**src/rtl/alu_decoder_if.sv**
```systemverilog
// Decoder-side bundle between the main control decoder and the ALU.
// The master drives the opcode fields and enable; the slave returns the ALU select.
interface alu_decoder_if;
  logic       en;
  logic [1:0] ALUOp;
  logic [2:0] funct3;
  logic [6:0] funct7;
  logic [2:0] ALUControl;
  logic       illegal;
  logic [2:0] ALUControl_q;
  logic       illegal_q;

  modport master (
    output en, ALUOp, funct3, funct7,
    input  ALUControl, illegal, ALUControl_q, illegal_q
  );

  modport slave (
    input  en, ALUOp, funct3, funct7,
    output ALUControl, illegal, ALUControl_q, illegal_q
  );
endinterface

```
**src/rtl/alu_decoder.sv**
```systemverilog
// RV32I ALU control decoder: ALUOp/funct3/funct7 -> 3-bit ALU select and an illegal flag.
// Zero-latency combinational outputs plus an enable-gated registered copy.
module alu_decoder (
  input  logic          clk,
  input  logic          rst_n,
  alu_decoder_if.slave  bus
);

  typedef enum logic [2:0] {
    AluAdd = 3'b000,
    AluSub = 3'b001,
    AluAnd = 3'b010,
    AluOr  = 3'b011,
    AluXor = 3'b100,
    AluSlt = 3'b101,
    AluSll = 3'b110,
    AluSrl = 3'b111
  } alu_ctrl_e;

  localparam logic [6:0] F7Base = 7'h00;
  localparam logic [6:0] F7Alt  = 7'h20;

  alu_ctrl_e ctrl;
  logic      illegal;
  logic      f7_ok;

  always_comb begin
    ctrl    = AluAdd;
    illegal = 1'b0;
    // The alternate funct7 is only meaningful for ADD/SUB and SRL/SRA.
    f7_ok   = (bus.funct7 == F7Base) ||
              ((bus.funct7 == F7Alt) && ((bus.funct3 == 3'b000) || (bus.funct3 == 3'b101)));
    unique case (bus.ALUOp)
      2'b00: ctrl = AluAdd;
      2'b01: ctrl = AluSub;
      2'b10: begin
        illegal = ~f7_ok;
        unique case (bus.funct3)
          3'b000: ctrl = bus.funct7[5] ? AluSub : AluAdd;
          3'b001: ctrl = AluSll;
          3'b010: ctrl = AluSlt;
          3'b011: begin
            ctrl    = AluSlt;
            illegal = 1'b1;
          end
          3'b100: ctrl = AluXor;
          3'b101: begin
            ctrl = AluSrl;
            // SRA decodes as SRL but is flagged: no arithmetic shifter downstream.
            if (bus.funct7 == F7Alt) illegal = 1'b1;
          end
          3'b110: ctrl = AluOr;
          3'b111: ctrl = AluAnd;
          default: begin
            ctrl    = AluAdd;
            illegal = 1'b1;
          end
        endcase
      end
      2'b11: begin
        ctrl    = AluAdd;
        illegal = 1'b1;
      end
      default: begin
        ctrl    = AluAdd;
        illegal = 1'b1;
      end
    endcase
  end

  assign bus.ALUControl = ctrl;
  assign bus.illegal    = illegal;

  logic [2:0] ctrl_q;
  logic       illegal_q;

  always_ff @(posedge clk or negedge rst_n) begin
    if (!rst_n) begin
      ctrl_q    <= 3'b000;
      illegal_q <= 1'b0;
    end else if (bus.en) begin
      ctrl_q    <= ctrl;
      illegal_q <= illegal;
    end
  end

  assign bus.ALUControl_q = ctrl_q;
  assign bus.illegal_q    = illegal_q;

endmodule

```
**src/flat_wrapper.sv**
```systemverilog
// flat-port wrapper written by rule: the top's interface ports become plain ports
module alu_decoder_flat 
  (clk, rst_n, bus_en, bus_ALUOp, bus_funct3, bus_funct7, bus_ALUControl, bus_illegal, bus_ALUControl_q, bus_illegal_q);
  alu_decoder_if bus_i ();
  input  logic clk;
  input  logic rst_n;
  input wire logic [$bits(bus_i.en)-1:0] bus_en;
  input wire logic [$bits(bus_i.ALUOp)-1:0] bus_ALUOp;
  input wire logic [$bits(bus_i.funct3)-1:0] bus_funct3;
  input wire logic [$bits(bus_i.funct7)-1:0] bus_funct7;
  output wire logic [$bits(bus_i.ALUControl)-1:0] bus_ALUControl;
  output wire logic [$bits(bus_i.illegal)-1:0] bus_illegal;
  output wire logic [$bits(bus_i.ALUControl_q)-1:0] bus_ALUControl_q;
  output wire logic [$bits(bus_i.illegal_q)-1:0] bus_illegal_q;
  assign bus_i.en = bus_en;
  assign bus_i.ALUOp = bus_ALUOp;
  assign bus_i.funct3 = bus_funct3;
  assign bus_i.funct7 = bus_funct7;
  assign bus_ALUControl = bus_i.ALUControl;
  assign bus_illegal = bus_i.illegal;
  assign bus_ALUControl_q = bus_i.ALUControl_q;
  assign bus_illegal_q = bus_i.illegal_q;
  alu_decoder u_core (.clk(clk), .rst_n(rst_n), .bus(bus_i));
endmodule
```
**config.mk**
```make
export PLATFORM = ihp-sg13g2
export DESIGN_NAME = alu_decoder_flat
export DESIGN_NICKNAME = d
export VERILOG_FILES = /design/src/rtl/alu_decoder_if.sv /design/src/rtl/alu_decoder.sv /design/src/flat_wrapper.sv
export SDC_FILE = /design/constraint.sdc
export NUM_CORES = 1
export LEC_CHECK = 0
export BUFFER_PORTS_ARGS = -buffer_cell sg13g2_buf_2
export CAP_MARGIN = 30
export CELL_PAD_IN_SITES_DETAIL_PLACEMENT = 0
export CELL_PAD_IN_SITES_GLOBAL_PLACEMENT = 2
export CORE_AREA = 20 20 83 86
export DETAILED_ROUTE_END_ITERATION = 8
export DIE_AREA = 0 0 103 106
export PLACE_DENSITY = 0.51
export SLEW_MARGIN = 20
export SYNTH_ARGS = -nofsm -noshare
export SYNTH_HDL_FRONTEND = slang
export SYNTH_SLANG_ARGS = --single-unit
```
**constraint.sdc**
```tcl
create_clock -name clk -period 0.8 [get_ports clk]
set_input_delay 0.12 -clock clk [delete_from_list [all_inputs] [get_ports clk]]
set_output_delay 0.12 -clock clk [all_outputs]
set_load 0.05 [all_outputs]
```
Word-level counts from Yosys, hierarchy flattened
Index checks and enable logic that the tools add are counted.
W data, S select, Z words.
Storage, ports and cells
  register bits after elaboration: 4
  bits of input ports: 15
  output and inout port bits: 8
  word-level logic and storage cells: 28
Operators by class
  eq/ne operators: 11
  multiplexer cells: 6
  bitwise logic cells: 1
  reductions and logical operators: 8
Operators by type and width (number)
  $pmux W3 S7: 1
  $eq A3 B3 Y1 const B: 4
  $pmux W3 S3: 1
  $eq A7 B6 Y1 const B: 1
  $logic_not A7 Y1: 1
  $eq A3 B2 Y1 const B: 2
  $eq A2 B2 Y1 const B: 2
  $pmux W1 S2: 2
  $reduce_or A2 Y1: 2
  $eq A3 B1 Y1 const B: 1
  $logic_not A3 Y1: 1
  $eq A2 B1 Y1 const B: 1
  $logic_not A2 Y1: 1
  $logic_or A1 B1 Y1: 2
  $mux W1: 2
  $logic_and A1 B1 Y1: 1
  $not A1 Y1: 1

Logic depth before layout (Yosys ltp)
Gate-level depths: netlist (run 1).
  depth in word-level cells: 8
  mapped depth: 4

Least setup slack after synthesis (run 1)
Ideal clock, no wire load.
  path type: in2reg
  from: in bus_funct3[0]
  to: reg u_core.ctrl_q[1], in the netlist u_core.bus.ALUControl_q[1]
  library setup time: 0.124 ns
  arrival time: 0.778 ns
  data required time: 0.676 ns
  setup slack: -0.102 ns
  stages on the path: 4
  path buffers: 0
  path through: nor2b_1 a21oi_1 nor2_1 mux2_1
Between the ends
  longest elaborated chain between the ends: 4
  elaborated cells on any way between the ends: 11
  classes of those cells: eq/ne: 7; mux: 2; reduce/logical: 2
RTL lines
  start: declaration: RTL line flat_wrapper.sv:9  | input wire logic [$bits(bus_i.funct3)-1:0] bus_funct3;
  $eq A3 B2 Y1: RTL line alu_decoder.sv:38  | unique case (bus.funct3)
  $reduce_or A2 Y1 (no line)
  $pmux W3 S7 (*): RTL line alu_decoder.sv:38
  $pmux W3 S3 (*): RTL line alu_decoder.sv:33  | unique case (bus.ALUOp)
  named net bus_ALUControl[1]: RTL line flat_wrapper.sv:11  | output wire logic [$bits(bus_i.ALUControl)-1:0] bus_ALUControl;
  end signal: assignment: RTL line alu_decoder.sv:82  | ctrl_q <= ctrl;
  end: declaration: RTL line alu_decoder.sv:74  | logic [2:0] ctrl_q;
The timed path passes the listed nets; every way through them passes the cells marked *.
A chain may end at the register's enable or synchronous reset.

Worst setup path after layout (run 1)
  from: in bus_funct3[2]
  to: out bus_ALUControl[0]
Between the ends
  longest elaborated chain between the ends: 4
  elaborated cells on any way between the ends: 11
  classes of those cells: eq/ne: 7; mux: 2; reduce/logical: 2
RTL lines (RTL line)
  $eq A3 B2 Y1: alu_decoder.sv:38
  $reduce_or A2 Y1 (no line)
  $pmux W3 S7 (*): alu_decoder.sv:38
  $pmux W3 S3 (*): alu_decoder.sv:33
  end: declaration: flat_wrapper.sv:11
Every way passes the cells marked *; elsewhere a longest branch is shown, timed or not.

==> results of run 1 <==
[layout by cell type (no fill, tap or decap)]
| master | Yosys | final |
|---|---|---|
| a221oi_1 | 2 | 2 |
| a21oi_1 | 3 | 3 |
| mux2_1 | 2 | 2 |
| buf_16 | 0 | 1 |
| buf_1 | 0 | 13 |
| inv_8 | 0 | 1 |
| nand2b_1 | 2 | 1 |
| or3_1 | 1 | 1 |
| nand2b_2 | 0 | 1 |
| inv_1 | 3 | 2 |
| o21ai_1 | 2 | 2 |
| buf_2 | 0 | 17 |
| nor2b_2 | 0 | 2 |
| and2_2 | 0 | 1 |
| buf_8 | 0 | 6 |
| nor2_2 | 0 | 1 |
| nor3_1 | 1 | 1 |
| a21o_1 | 1 | 1 |
| buf_4 | 0 | 2 |
| nand2_1 | 3 | 3 |
| nor2b_1 | 3 | 1 |
| a22oi_1 | 1 | 1 |
| dfrbpq_1 | 4 | 4 |
| or2_1 | 1 | 1 |
| nor2_1 | 2 | 1 |
| nor4_2 | 1 | 1 |
[final timing paths]
path                                 startpoint                          to  slack (ps)  depth (start not counted)
hold reg to reg            u_core.bus.illegal_q        u_core.bus.illegal_q         300                          2
hold / removal                            rst_n        u_core.bus.illegal_q         180                          1
max in group asynchronous                 rst_n  u_core.bus.ALUControl_q[2]         600                          1
setup reg to reg           u_core.bus.illegal_q        u_core.bus.illegal_q         370                          2
setup / recovery                  bus_funct3[2]           bus_ALUControl[0]         -50                          6
min in group clk                         bus_en        u_core.bus.illegal_q         190                          2
[final cells by class]
cell class / count / area (um^2) / area share (%)
inverter: 3 / 29.0 / 2.95
multi-input combinational: 26 / 296 / 30.0
clock buffer: 3 / 27.2 / 2.76
timing repair buffer: 36 / 437 / 44.4
sequential: 4 / 196 / 19.9
[registers in the layout, summed over array words and instances, names as in the netlist]
| name | count |
|---|---|
| u_core.bus.ALUControl_q | 3 |
| u_core.bus.illegal_q | 1 |
[layer usage]
layer	up-vias	share of wire, %
Metal1	198	-
Metal2	130	52
Metal3	0	48
Metal4	0	0
Metal5	-	0
[cell families after synthesis]
| group | synth area share, % |
|---|---|
| AO/OA/AOI/OAI | 20.0 |
| buffers and inverters | 3.33 |
| flip-flops | 40.0 |
| multiplexers | 7.41 |
| AND/OR/NAND/NOR | 29.3 |
[where the power goes]
group / switching (mW) / internal, mW / total [mW]
logic: 0.0958 / 0.0976 / 0.193
registers: 0.00482 / 0.290 / 0.295
clock network: 0.0463 / 0.0730 / 0.119
total: 0.147 / 0.461 / 0.608
[through the flow]
stage	utilization (%)	setup TNS, ps	hold slack [ps]	area, um^2
detailed placement	21.2	-284	295	798
floorplan	-	-59.4	199	510
CTS	25.8	-62.8	178	974
finish	26.1	-68.0	178	985
global route	26.1	-190	172	985
global placement	21.2	-290	294	798
[what timing repair did]
| action | in CTS | in global routing |
|---|---|---|
| setup endpoints to repair | 2 | 6 |
| setup buffers | 6 | 1 |
| pin swaps | 6 | 2 |
| gates resized for setup | 10 | 6 |
[critical path, cell delays in order]
cell      delay [ps]
buf_16            50
inv_8             20
a21o_1           100
a221oi_1         200
o21ai_1          110
buf_4            120
==> results.md, run 1 <==
- CP Class: input port to output pin
- Post-CTS Hold Buffers: 0
- Hold Vio Cnt, Final: 0
- Placed Cells: 67
- Largest fanout on the critical path: 3
- Maximum vdd drop: 1.68 mV
- Initial Utilization: 13.0%
- Post-Route WL: 1.64 mm
- Ports: 23
- Metal4 WL: 0 um
- Most used flip-flop cell after synthesis: dfrbpq_1
- Maximum clock frequency: around 1.2 GHz
- Worst setup margin: -45.9 ps
- Arr. time, crit path: 730 ps
- Vias in the first global route: 402
- Final min period: approximately 850 ps
- DR WL Metal3: 789 um
- Die area: 0.0109 mm^2
- WP data required: roughly 680 ps
- Clk_skew: 0 ps
- DRC viols: 0
- Setup violators final: 2
- Register area share after synthesis: roughly 40%
- Clock buffer depth: 2
- Largest net degree at the start of global routing: 6
- First-pass GRT wire length: roughly 2.6 mm
- Post-route ant nets: 0
- Synth area leader: dfrbpq_1
- Root Buffer: buf_2
- Non-filler cells, final: 72
- H-tree depth: 1
- Die width: a little over 100 um
- Cell with the most instances after synthesis: dfrbpq_1
- FILL cells: 280
- Fraction of layout cells with a size suffix above 1: between 40% and 50%
- Antenna violations before repair: 0
- Max-slew violation count: 0
- GR Layer Usage Metal3: about 3.7%
- Num rows: 16
- Dpl ws: -117 ps
- Metal4 Track Usage GR: 0%
- Worst-Skew Late Latency: approximately 130 ps
- Status: finished, violations left
- CTS tree: built
- Layout area overhead: 101%
- GRT Util Overall: around 2.3%
- RSZ-0062 raised after global routing: true
- Total Power: just over 600 uW
- HPWL Detailed: 1.36 mm
- Synth top area cells: dfrbpq_1 40%, mux2_1 7.4%, a221oi_1 5.9%, a21oi_1 5.6%, nor2b_1 5.6%
- Antenna diodes: 0
- Well-tap cell count: 0
- DRT Pass-1 Iters: 2
- Vias per inst: 4.56
- Net Count, Synth: 48
- Max-fanout violation count: 0
- Yosys top cell area share: 40.0%
- # clock sinks: 4
- Chip height: 106 um
- Max-cap viol count: 0
- DR WL/cell: about 23 um
- WL Metal2: approximately 860 um
- Relative slew slack: ~90%
- Tightest Hold Check Type: input port to asynchronous set/reset pin
- Crit end category: output pin
- I/O Buffers: 22
- Mapped Area: 490 um^2
- Number of DRC markers in iteration 0: 8
- Synthesized flop and latch total: 4
- Startpoint Class: input port
- Synth cell count leaders: 4 x dfrbpq_1, 3 x a21oi_1, 3 x inv_1, 3 x nand2_1, 3 x nor2b_1
- Failing checks: negative setup slack
- Vias: roughly 330
- Pwr/cell area: 617 mW/mm^2
- Gr ovfl total: 0
- Global placement routability congestion: ~0.53
- Metal2 Use GR: under 10%
- Synthesized area per cell: ~15 um^2
- Final nets: 89
- Mapped Cells: 33
- Busiest grt layer: Metal2
- Final cycle utilization of the critical path: 106%
- Synth unique cells: 17
- CTS Buf Count: 3
- Clock-pin slew on the worst setup and hold paths: 30 ps
- Synth warn: 1
- Area of the core: between 0.003 and 0.004 mm^2
- Least-Margin Pin Slew: around 200 ps
- Leakage power: around 180 nW
No activity file was read; power rests on OpenSTA's default activity.
==> run 2, diff against run 1 <==
--- a/config.mk
+++ b/config.mk
@@ -12,6 +12,7 @@
 export CORE_AREA = 20 20 83 86
 export DETAILED_ROUTE_END_ITERATION = 8
 export DIE_AREA = 0 0 103 106
+export GPL_TIMING_DRIVEN = 0
 export PLACE_DENSITY = 0.51
 export SLEW_MARGIN = 20
 export SYNTH_ARGS = -nofsm -noshare
==> run 2 against run 1 <==
  * The run still ends with negative setup slack unresolved
  * Sequential power about the same
  * Via count down 4.0%
  * Maximum frequency up 3.6%
  * Critical path type unchanged
==> results.md, run 2 (same netlist as run 1, synthesis figures left out) <==
- Hold slack: 179 ps (+0.308 ps)
- Seq. cell area: 196 um^2 (unchanged)
- Initial Utilization: 13.0% (unchanged)
- Maximum clock frequency: 1.22 GHz (+3.6%)
- Dpl ws: -178 ps (-61.6 ps)
- Multi-input logic area: 296 um^2 (unchanged)
- Switch share: 23.9% (-0.27 points)
- Arr. time, crit path: 700 ps (-30 ps)
- Reg power frac: 48.7% (+0.2 points)
- Pwr/cell area: 627 mW/mm^2 (+1.7%)
- Global placement routability congestion: 0.549 (+3.3%)
- Crit end category: output pin
- Final core occ: 25.6% (-0.53 points)
- Die area: 0.0109 mm^2 (unchanged)
- Net switching power: 145 uW (-1.5%)
- Max reg flops: 3 (unchanged)
- Final cycle utilization of the critical path: 102% (-3.6 points)
- Root Buffer: buf_2
- WP data required: 680 ps (about the same)
- Post-route ant nets: 0 (unchanged)
- Vias: 315 (-4.0%)
- Placed Cells: 55 (-18%)
- CP Class: input port to output pin
- Max-cap viol count: 0 (unchanged)
- Max-fanout violation count: 0 (unchanged)
- Failing checks: negative setup slack
- Fraction of layout cells with a size suffix above 1: 47.1% (+1.2 points)
- Chip height: 106 um (unchanged)
- Status: finished, violations left
- Largest fanout on the critical path: 4 (+1)
- Area of the core: 0.00377 mm^2 (unchanged)
- Int Pwr: 460 uW (about the same)
- CTS tree: built
- Final nets: 85 (-4.5%)
- Startpoint Class: input port
- Largest net degree at the start of global routing: 7 (+1)
- Ports: 23 (unchanged)
- RSZ-0062 raised after global routing: true
- Relative slew slack: 92.5% (+0.46 points)
- Die width: 103 um (unchanged)
- Least-Margin Pin Slew: 187 ps (-11.6 ps)
- Non-filler cells, final: 68 (-5.6%)
- Post-Route WL: 1.59 mm (-3.6%)
- Most common cell after layout, fill and taps aside: buf_2
- Worst-Skew Late Latency: 130 ps (about the same)
- Clock-pin slew on the worst setup and hold paths: 30 ps (about the same)
- GRT Util Overall: 2.21% (-0.087 points)
- Antenna violations before repair: 0 (unchanged)
- Clock share of power: 19.6% (about the same)
- Leakage power: 181 nW (+1.0%)
- FILL cells: 278 (-0.71%)
- Setup violators final: 2 (unchanged)
- Hold Vio Cnt, Final: 0 (unchanged)
- Max-slew violation count: 0 (unchanged)
- Flop2flop setup slack: 370 ps (about the same)
- DRC viols: 0 (unchanged)
- Well-tap cell count: 0 (unchanged)
- H-tree depth: 1 (unchanged)
- Worst setup margin: -16.9 ps (+29.1 ps)
- Clk_skew: 0 ps (unchanged)
- DRT Pass-1 Iters: 3 (+1)
- Maximum vdd drop: 0.614 mV (-63%)
- CTS Buf Count: 3 (unchanged)
- Final min period: 817 ps (-29.1 ps)
- Antenna diodes: 0 (unchanged)
- Gr ovfl total: 0 (unchanged)
- Vias per inst: 4.63 (+1.7%)
- Gate power share: 31.7% (about the same)
- Clock buffer depth: 2 (unchanged)
- DR WL/cell: 23.3 um (+2.1%)
- Total Power: 605 uW (-0.38%)
- Tightest Hold Check Type: input port to asynchronous set/reset pin
- Commonest cells after routing, fill and taps aside: 17 x buf_2, 9 x buf_1, 7 x buf_8, 4 x dfrbpq_1
- Num rows: 16 (unchanged)
- # clock sinks: 4 (unchanged)
- First-pass GRT wire length: 2.52 mm (-4.6%)
- HPWL Detailed: 1.30 mm (-4.5%)
- I/O Buffers: 22 (unchanged)
- Layout area overhead: 97.0%
- Vias in the first global route: 393 (-2.2%)
- Number of DRC markers in iteration 0: 11 (+3)
## run 2: changes by cell type in the layout (fill, tap and decap cells not counted), sizes merged
| cell | delta |
|---|---|
| buf | -4 |
## run 2: path summary, 6_finish.rpt
| kind | from | endpoint | cells after the start |
|---|---|---|---|
| max in group asynchronous | rst_n | u_core.bus.ALUControl_q[1] | 1 |
| worst max register to register | u_core.bus.illegal_q | u_core.bus.illegal_q | 2 |
| worst min-delay path | rst_n | u_core.bus.illegal_q | 1 |
| worst max-delay path | bus_funct3[2] | bus_illegal | 5 |
| min in group clk | bus_ALUOp[1] | u_core.bus.illegal_q | 3 |
| worst min register to register | u_core.bus.illegal_q | u_core.bus.illegal_q | 2 |
## run 2: metrics by stage
step | cell area, um^2 | setup TNS [ps]
2_1_floorplan | 510 | -59.4
3_3_place_gp | 709 | -422
3_5_place_dp | 709 | -378
4_1_cts | 931 | -63.2
5_1_grt | 965 | -170
6_report | 965 | -19.6
## run 2: power groups by stage
stage          registers (mW)  logic (mW)  clock network, mW
6_report                0.295       0.192              0.119
5_1_grt                 0.296       0.206              0.135
4_1_cts                 0.295       0.182              0.121
3_5_place_dp            0.297       0.146                  0
3_3_place_gp            0.298       0.146                  0
2_1_floorplan           0.324      0.0536                  0
## run 2: final cells by class
type | count | share of cell area [%]
inverters | 3 | 3.01
clock buffers | 3 | 2.82
repair buffers | 32 | 43.2
multi-input cells | 26 | 30.6
flip-flops and latches | 4 | 20.3
## run 2: what timing repair did
item / in CTS / in global routing
setup endpoints to repair: 3 / 5
hold buffers: 0 / 0
setup buffers: 13 / 0
resized for setup: 10 / 7
pin swaps: 7 / 3
endpoints found under the hold margin: 0 / 0
## run 2: routing by layer
metal	track usage, %	vias to the layer above	wire length (um)
Metal5	0	-	0
Metal4	0	0	0
Metal3	3.65	0	775
Metal2	5.43	123	810
Metal1	-	192	-
## run 2: worst max-delay path: stages
cell and delay (ps):
buf_16 60, or3_1 150, a221oi_1 170, nor2b_1 90
buf_8 100
==> run 3, diff against run 2 <==
--- a/config.mk
+++ b/config.mk
@@ -5,6 +5,7 @@
 export SDC_FILE = /design/constraint.sdc
 export NUM_CORES = 1
 export LEC_CHECK = 0
+export ABC_AREA = 1
 export BUFFER_PORTS_ARGS = -buffer_cell sg13g2_buf_2
 export CAP_MARGIN = 30
 export CELL_PAD_IN_SITES_DETAIL_PLACEMENT = 0
@@ -13,7 +14,7 @@
 export DETAILED_ROUTE_END_ITERATION = 8
 export DIE_AREA = 0 0 103 106
 export GPL_TIMING_DRIVEN = 0
-export PLACE_DENSITY = 0.51
+export PLACE_DENSITY = 0.54
 export SLEW_MARGIN = 20
 export SYNTH_ARGS = -nofsm -noshare
 export SYNTH_HDL_FRONTEND = slang
==> run 3 against run 2 <==
  * Sequential share of layout area decreased by 0.19 points
  * Register-to-register slack better by 30 ps
  * Hold slack hardly changed
  * The run now ends clean
  * Die area stayed put
  * Sequential cell count unchanged
  * Synthesized area rose by 9.3%
  * Maximum frequency increased by 3.4%
  * Routed wire length fell by 2.7%
  * Clock power grew 5%
  * Critical path depth grew 2
  * Synthesized cell count is 24% higher
==> results.md, run 3 <==
- Most common cell after layout, fill and taps aside: buf_2
- Hold Vio Cnt, Final: 0 (unchanged)
- H-tree depth: 1 (unchanged)
- I/O Buffers: 22 (unchanged)
- Die width: 103 um (unchanged)
- GRT Util Overall: 1.99% (-0.21 points)
- Startpoint Class: input port
- Yosys top cell area share: 36.6% (-3.4 points)
- Status: finished clean
- CP Class: input port to output pin
- Synthesized area per cell: 13.1 um^2 (-12%)
- Max-fanout violation count: 0 (unchanged)
- WP data required: 680 ps (about the same)
- Max-cap viol count: 0 (unchanged)
- First-pass GRT wire length: 2.18 mm (-13%)
- Largest net degree at the start of global routing: 6 (-1)
- Switch share: 25.6% (+1.7 points)
- Vias in the first global route: 356 (-9.4%)
- Maximum clock frequency: 1.27 GHz (+3.4%)
- Antenna violations before repair: 0 (unchanged)
- Clk_skew: 0 ps (unchanged)
- Synth unique cells: 14 (-3)
- Tightest Hold Check Type: input port to asynchronous set/reset pin
- CTS tree: built
- Setup violators final: 0 (-2)
- Clock buffer depth: 2 (unchanged)
- Max-slew violation count: 0 (unchanged)
- Arr. time, crit path: 670 ps (-30 ps)
- Relative slew slack: 95.4% (+2.8 points)
- # clock sinks: 4 (unchanged)
- Leakage power: 181 nW (-0.12%)
- Ports: 23 (unchanged)
- Clock share of power: 20.3% (+0.7 points)
- Synth cell count leaders: 10 x nand2_1, 5 x nand2_2, 5 x nor2_1
- Net switching power: 157 uW (+8.5%)
- Num rows: 16 (unchanged)
- Cell with the most instances after synthesis: nand2_1
- Int Pwr: 457 uW (-0.76%)
- Pwr/cell area: 630 mW/mm^2 (+0.52%)
- Area of the core: 0.00377 mm^2 (unchanged)
- Fraction of layout cells with a size suffix above 1: 63.4% (+16 points)
- Root Buffer: buf_2
- DRC viols: 0 (unchanged)
- Vias per inst: 4.55 (-1.8%)
- Layout area overhead: 82.0%
- Worst-Skew Late Latency: 140 ps (about the same)
- Fin area: 974 um^2 (+0.94%)
- Synth area leader: dfrbpq_1
- Post-CTS Hold Buffers: 0 (unchanged)
- Final nets: 88 (+3.5%)
- Number of DRC markers in iteration 0: 9 (-2)
- Max reg flops: 3 (unchanged)
- Cell Chain, Critical Path: buf_16 -> nor2_2 -> nand2_2 -> nand2_2 -> nand3_1 -> and2_1 -> buf_8
- Gate power share: 31.6% (about the same)
- HPWL Detailed: 1.33 mm (+2.1%)
- Global placement routability congestion: 0.513 (-6.6%)
- Initial Utilization: 14.2% (+1.2 points)
- Synthesized flop and latch total: 4 (unchanged)
- Maximum vdd drop: 0.558 mV (-9.2%)
- Crit end category: output pin
- RSZ-0062 raised after global routing: true
- Final cycle utilization of the critical path: 98.8% (-3.3 points)
- Largest fanout on the critical path: 3 (-1)
- CTS Buf Count: 3 (unchanged)
- Final min period: 790 ps (-26.6 ps)
- DR WL/cell: 21.7 um (-6.8%)
- Non-filler cells, final: 71 (+4.4%)
- Placed Cells: 63 (+15%)
- Mapped Area: 535 um^2 (+9.3%)
- Most used flip-flop cell after synthesis: dfrbpq_1
- Synth top area cells: dfrbpq_1 37%, nand2_1 14%, nand2_2 10%, mux2_1 6.8%, nand3_1 6.8%
- FILL cells: 279 (+0.36%)
- Chip height: 106 um (unchanged)
- CP most frequent cell: nand2_2
- Antenna diodes: 0 (unchanged)
- Reg power frac: 48.0% (-0.7 points)
- Critical path's largest stage delay: 110 ps (-60 ps)
- Gr ovfl total: 0 (unchanged)
- Well-tap cell count: 0 (unchanged)
- Net Count, Synth: 56 (+17%)
- Synth warn: 1 (unchanged)
- Post-Route WL: 1.54 mm (-2.7%)
- DRT Pass-1 Iters: 2 (-1)
- Die area: 0.0109 mm^2 (unchanged)
- Vias: 323 (+2.5%)
- Clock-pin slew on the worst setup and hold paths: 30 ps (about the same)
- Crit-path slowest cell: and2_1
- Least-Margin Pin Slew: 116 ps (-70.7 ps)
- Register area share after synthesis: 36.6% (-3.4 points)
- Hold slack: 178 ps (-0.421 ps)
- Commonest cells after routing, fill and taps aside: 17 x buf_2, 9 x nand2_2, 7 x nor2_2, 6 x nand2_1, 5 x buf_1
- Mapped Cells: 41 (+24%)
- Post-route ant nets: 0 (unchanged)
- Post-DP Area: 738 um^2 (+4.1%)
==> run 3: cell types whose count changed in the layout (fill, tap and decap cells not counted), moves of 2 or more <==
cell	previous run	this run
inv_2	0	2
nand3_1	0	4
nand2_1	3	6
nor2_2	1	7
a21oi_1	3	0
nand2_2	0	9
nand2b_1	2	0
buf_8	7	4
nor2b_2	2	0
buf_1	9	5
a221oi_1	2	0
==> run 3: kinds of logic (layout without fill, tap and decap cells) <==
logic type / after synthesis / in the layout / share of synthesized area (%)
simple gates: 27 / 27 / 43.1
flops: 4 / 4 / 36.6
compound gates: 2 / 2 / 4.41
xor+xnor: 1 / 1 / 2.71
buf+inv: 5 / 35 / 6.44
mux: 2 / 2 / 6.78
==> run 3: stage by stage <==
step                      util, %  setup TNS (ps)  setup slack, ps  total power, mW
final                        25.8               0             9.74            0.614
after global routing         25.8           -40.2            -40.2            0.635
after global placement       19.6           -91.2            -71.1            0.449
after floorplan                 -               0             57.1            0.385
after detailed placement     19.6            -101            -83.2            0.448
after CTS                    22.2           -16.2            -16.2            0.587
==> run 3: area by class of cell <==
class	count	area [um^2]	share of cell area (%)
repair buffers	27	377	38.7
multi-input cells	32	337	34.6
flip-flops and latches	4	196	20.1
inverters	5	36.3	3.72
clock buffers	3	27.2	2.79
==> run 3: layer usage <==
| layer | vias to the layer above | routed length (um) | track usage, % |
|---|---|---|---|
| Metal1 | 192 | - | - |
| Metal2 | 131 | 687 | 4.14 |
| Metal3 | 0 | 855 | 3.85 |
| Metal4 | 0 | 0 | 0 |
| Metal5 | - | 0 | 0 |
==> run 3: power groups by stage <==
stage | registers (mW) | clock network [mW] | logic (mW)
2_1_floorplan | 0.325 | 0 | 0.0596
3_3_place_gp | 0.297 | 0 | 0.152
3_5_place_dp | 0.297 | 0 | 0.151
4_1_cts | 0.295 | 0.126 | 0.166
5_1_grt | 0.296 | 0.130 | 0.208
6_report | 0.295 | 0.125 | 0.194
==> run 3: worst paths after layout <==
path	start	endpoint	slack, ps	depth (start not counted)
worst max-delay path	bus_funct3[0]	bus_illegal	10	7
worst min-delay path	rst_n	u_core.bus.illegal_q	180	1
worst max register to register	u_core.bus.ALUControl_q[1]	u_core.bus.ALUControl_q[1]	400	1
worst min register to register	u_core.bus.ALUControl_q[0]	u_core.bus.ALUControl_q[0]	300	2
max in group asynchronous	rst_n	u_core.bus.ALUControl_q[2]	600	1
min in group clk	bus_ALUOp[1]	u_core.bus.illegal_q	180	3
==> run 3: repair_timing <==
item,in CTS,in global routing
setup endpoints to repair,2,3
setup buffers,2,3
resized for setup,7,15
pin swaps,6,8
==> run 3: worst max-delay path: cells and delay by family <==
kind,cells,cell delay [ps]
AND/OR/NAND/NOR,5,390
buffers and inverters,2,150
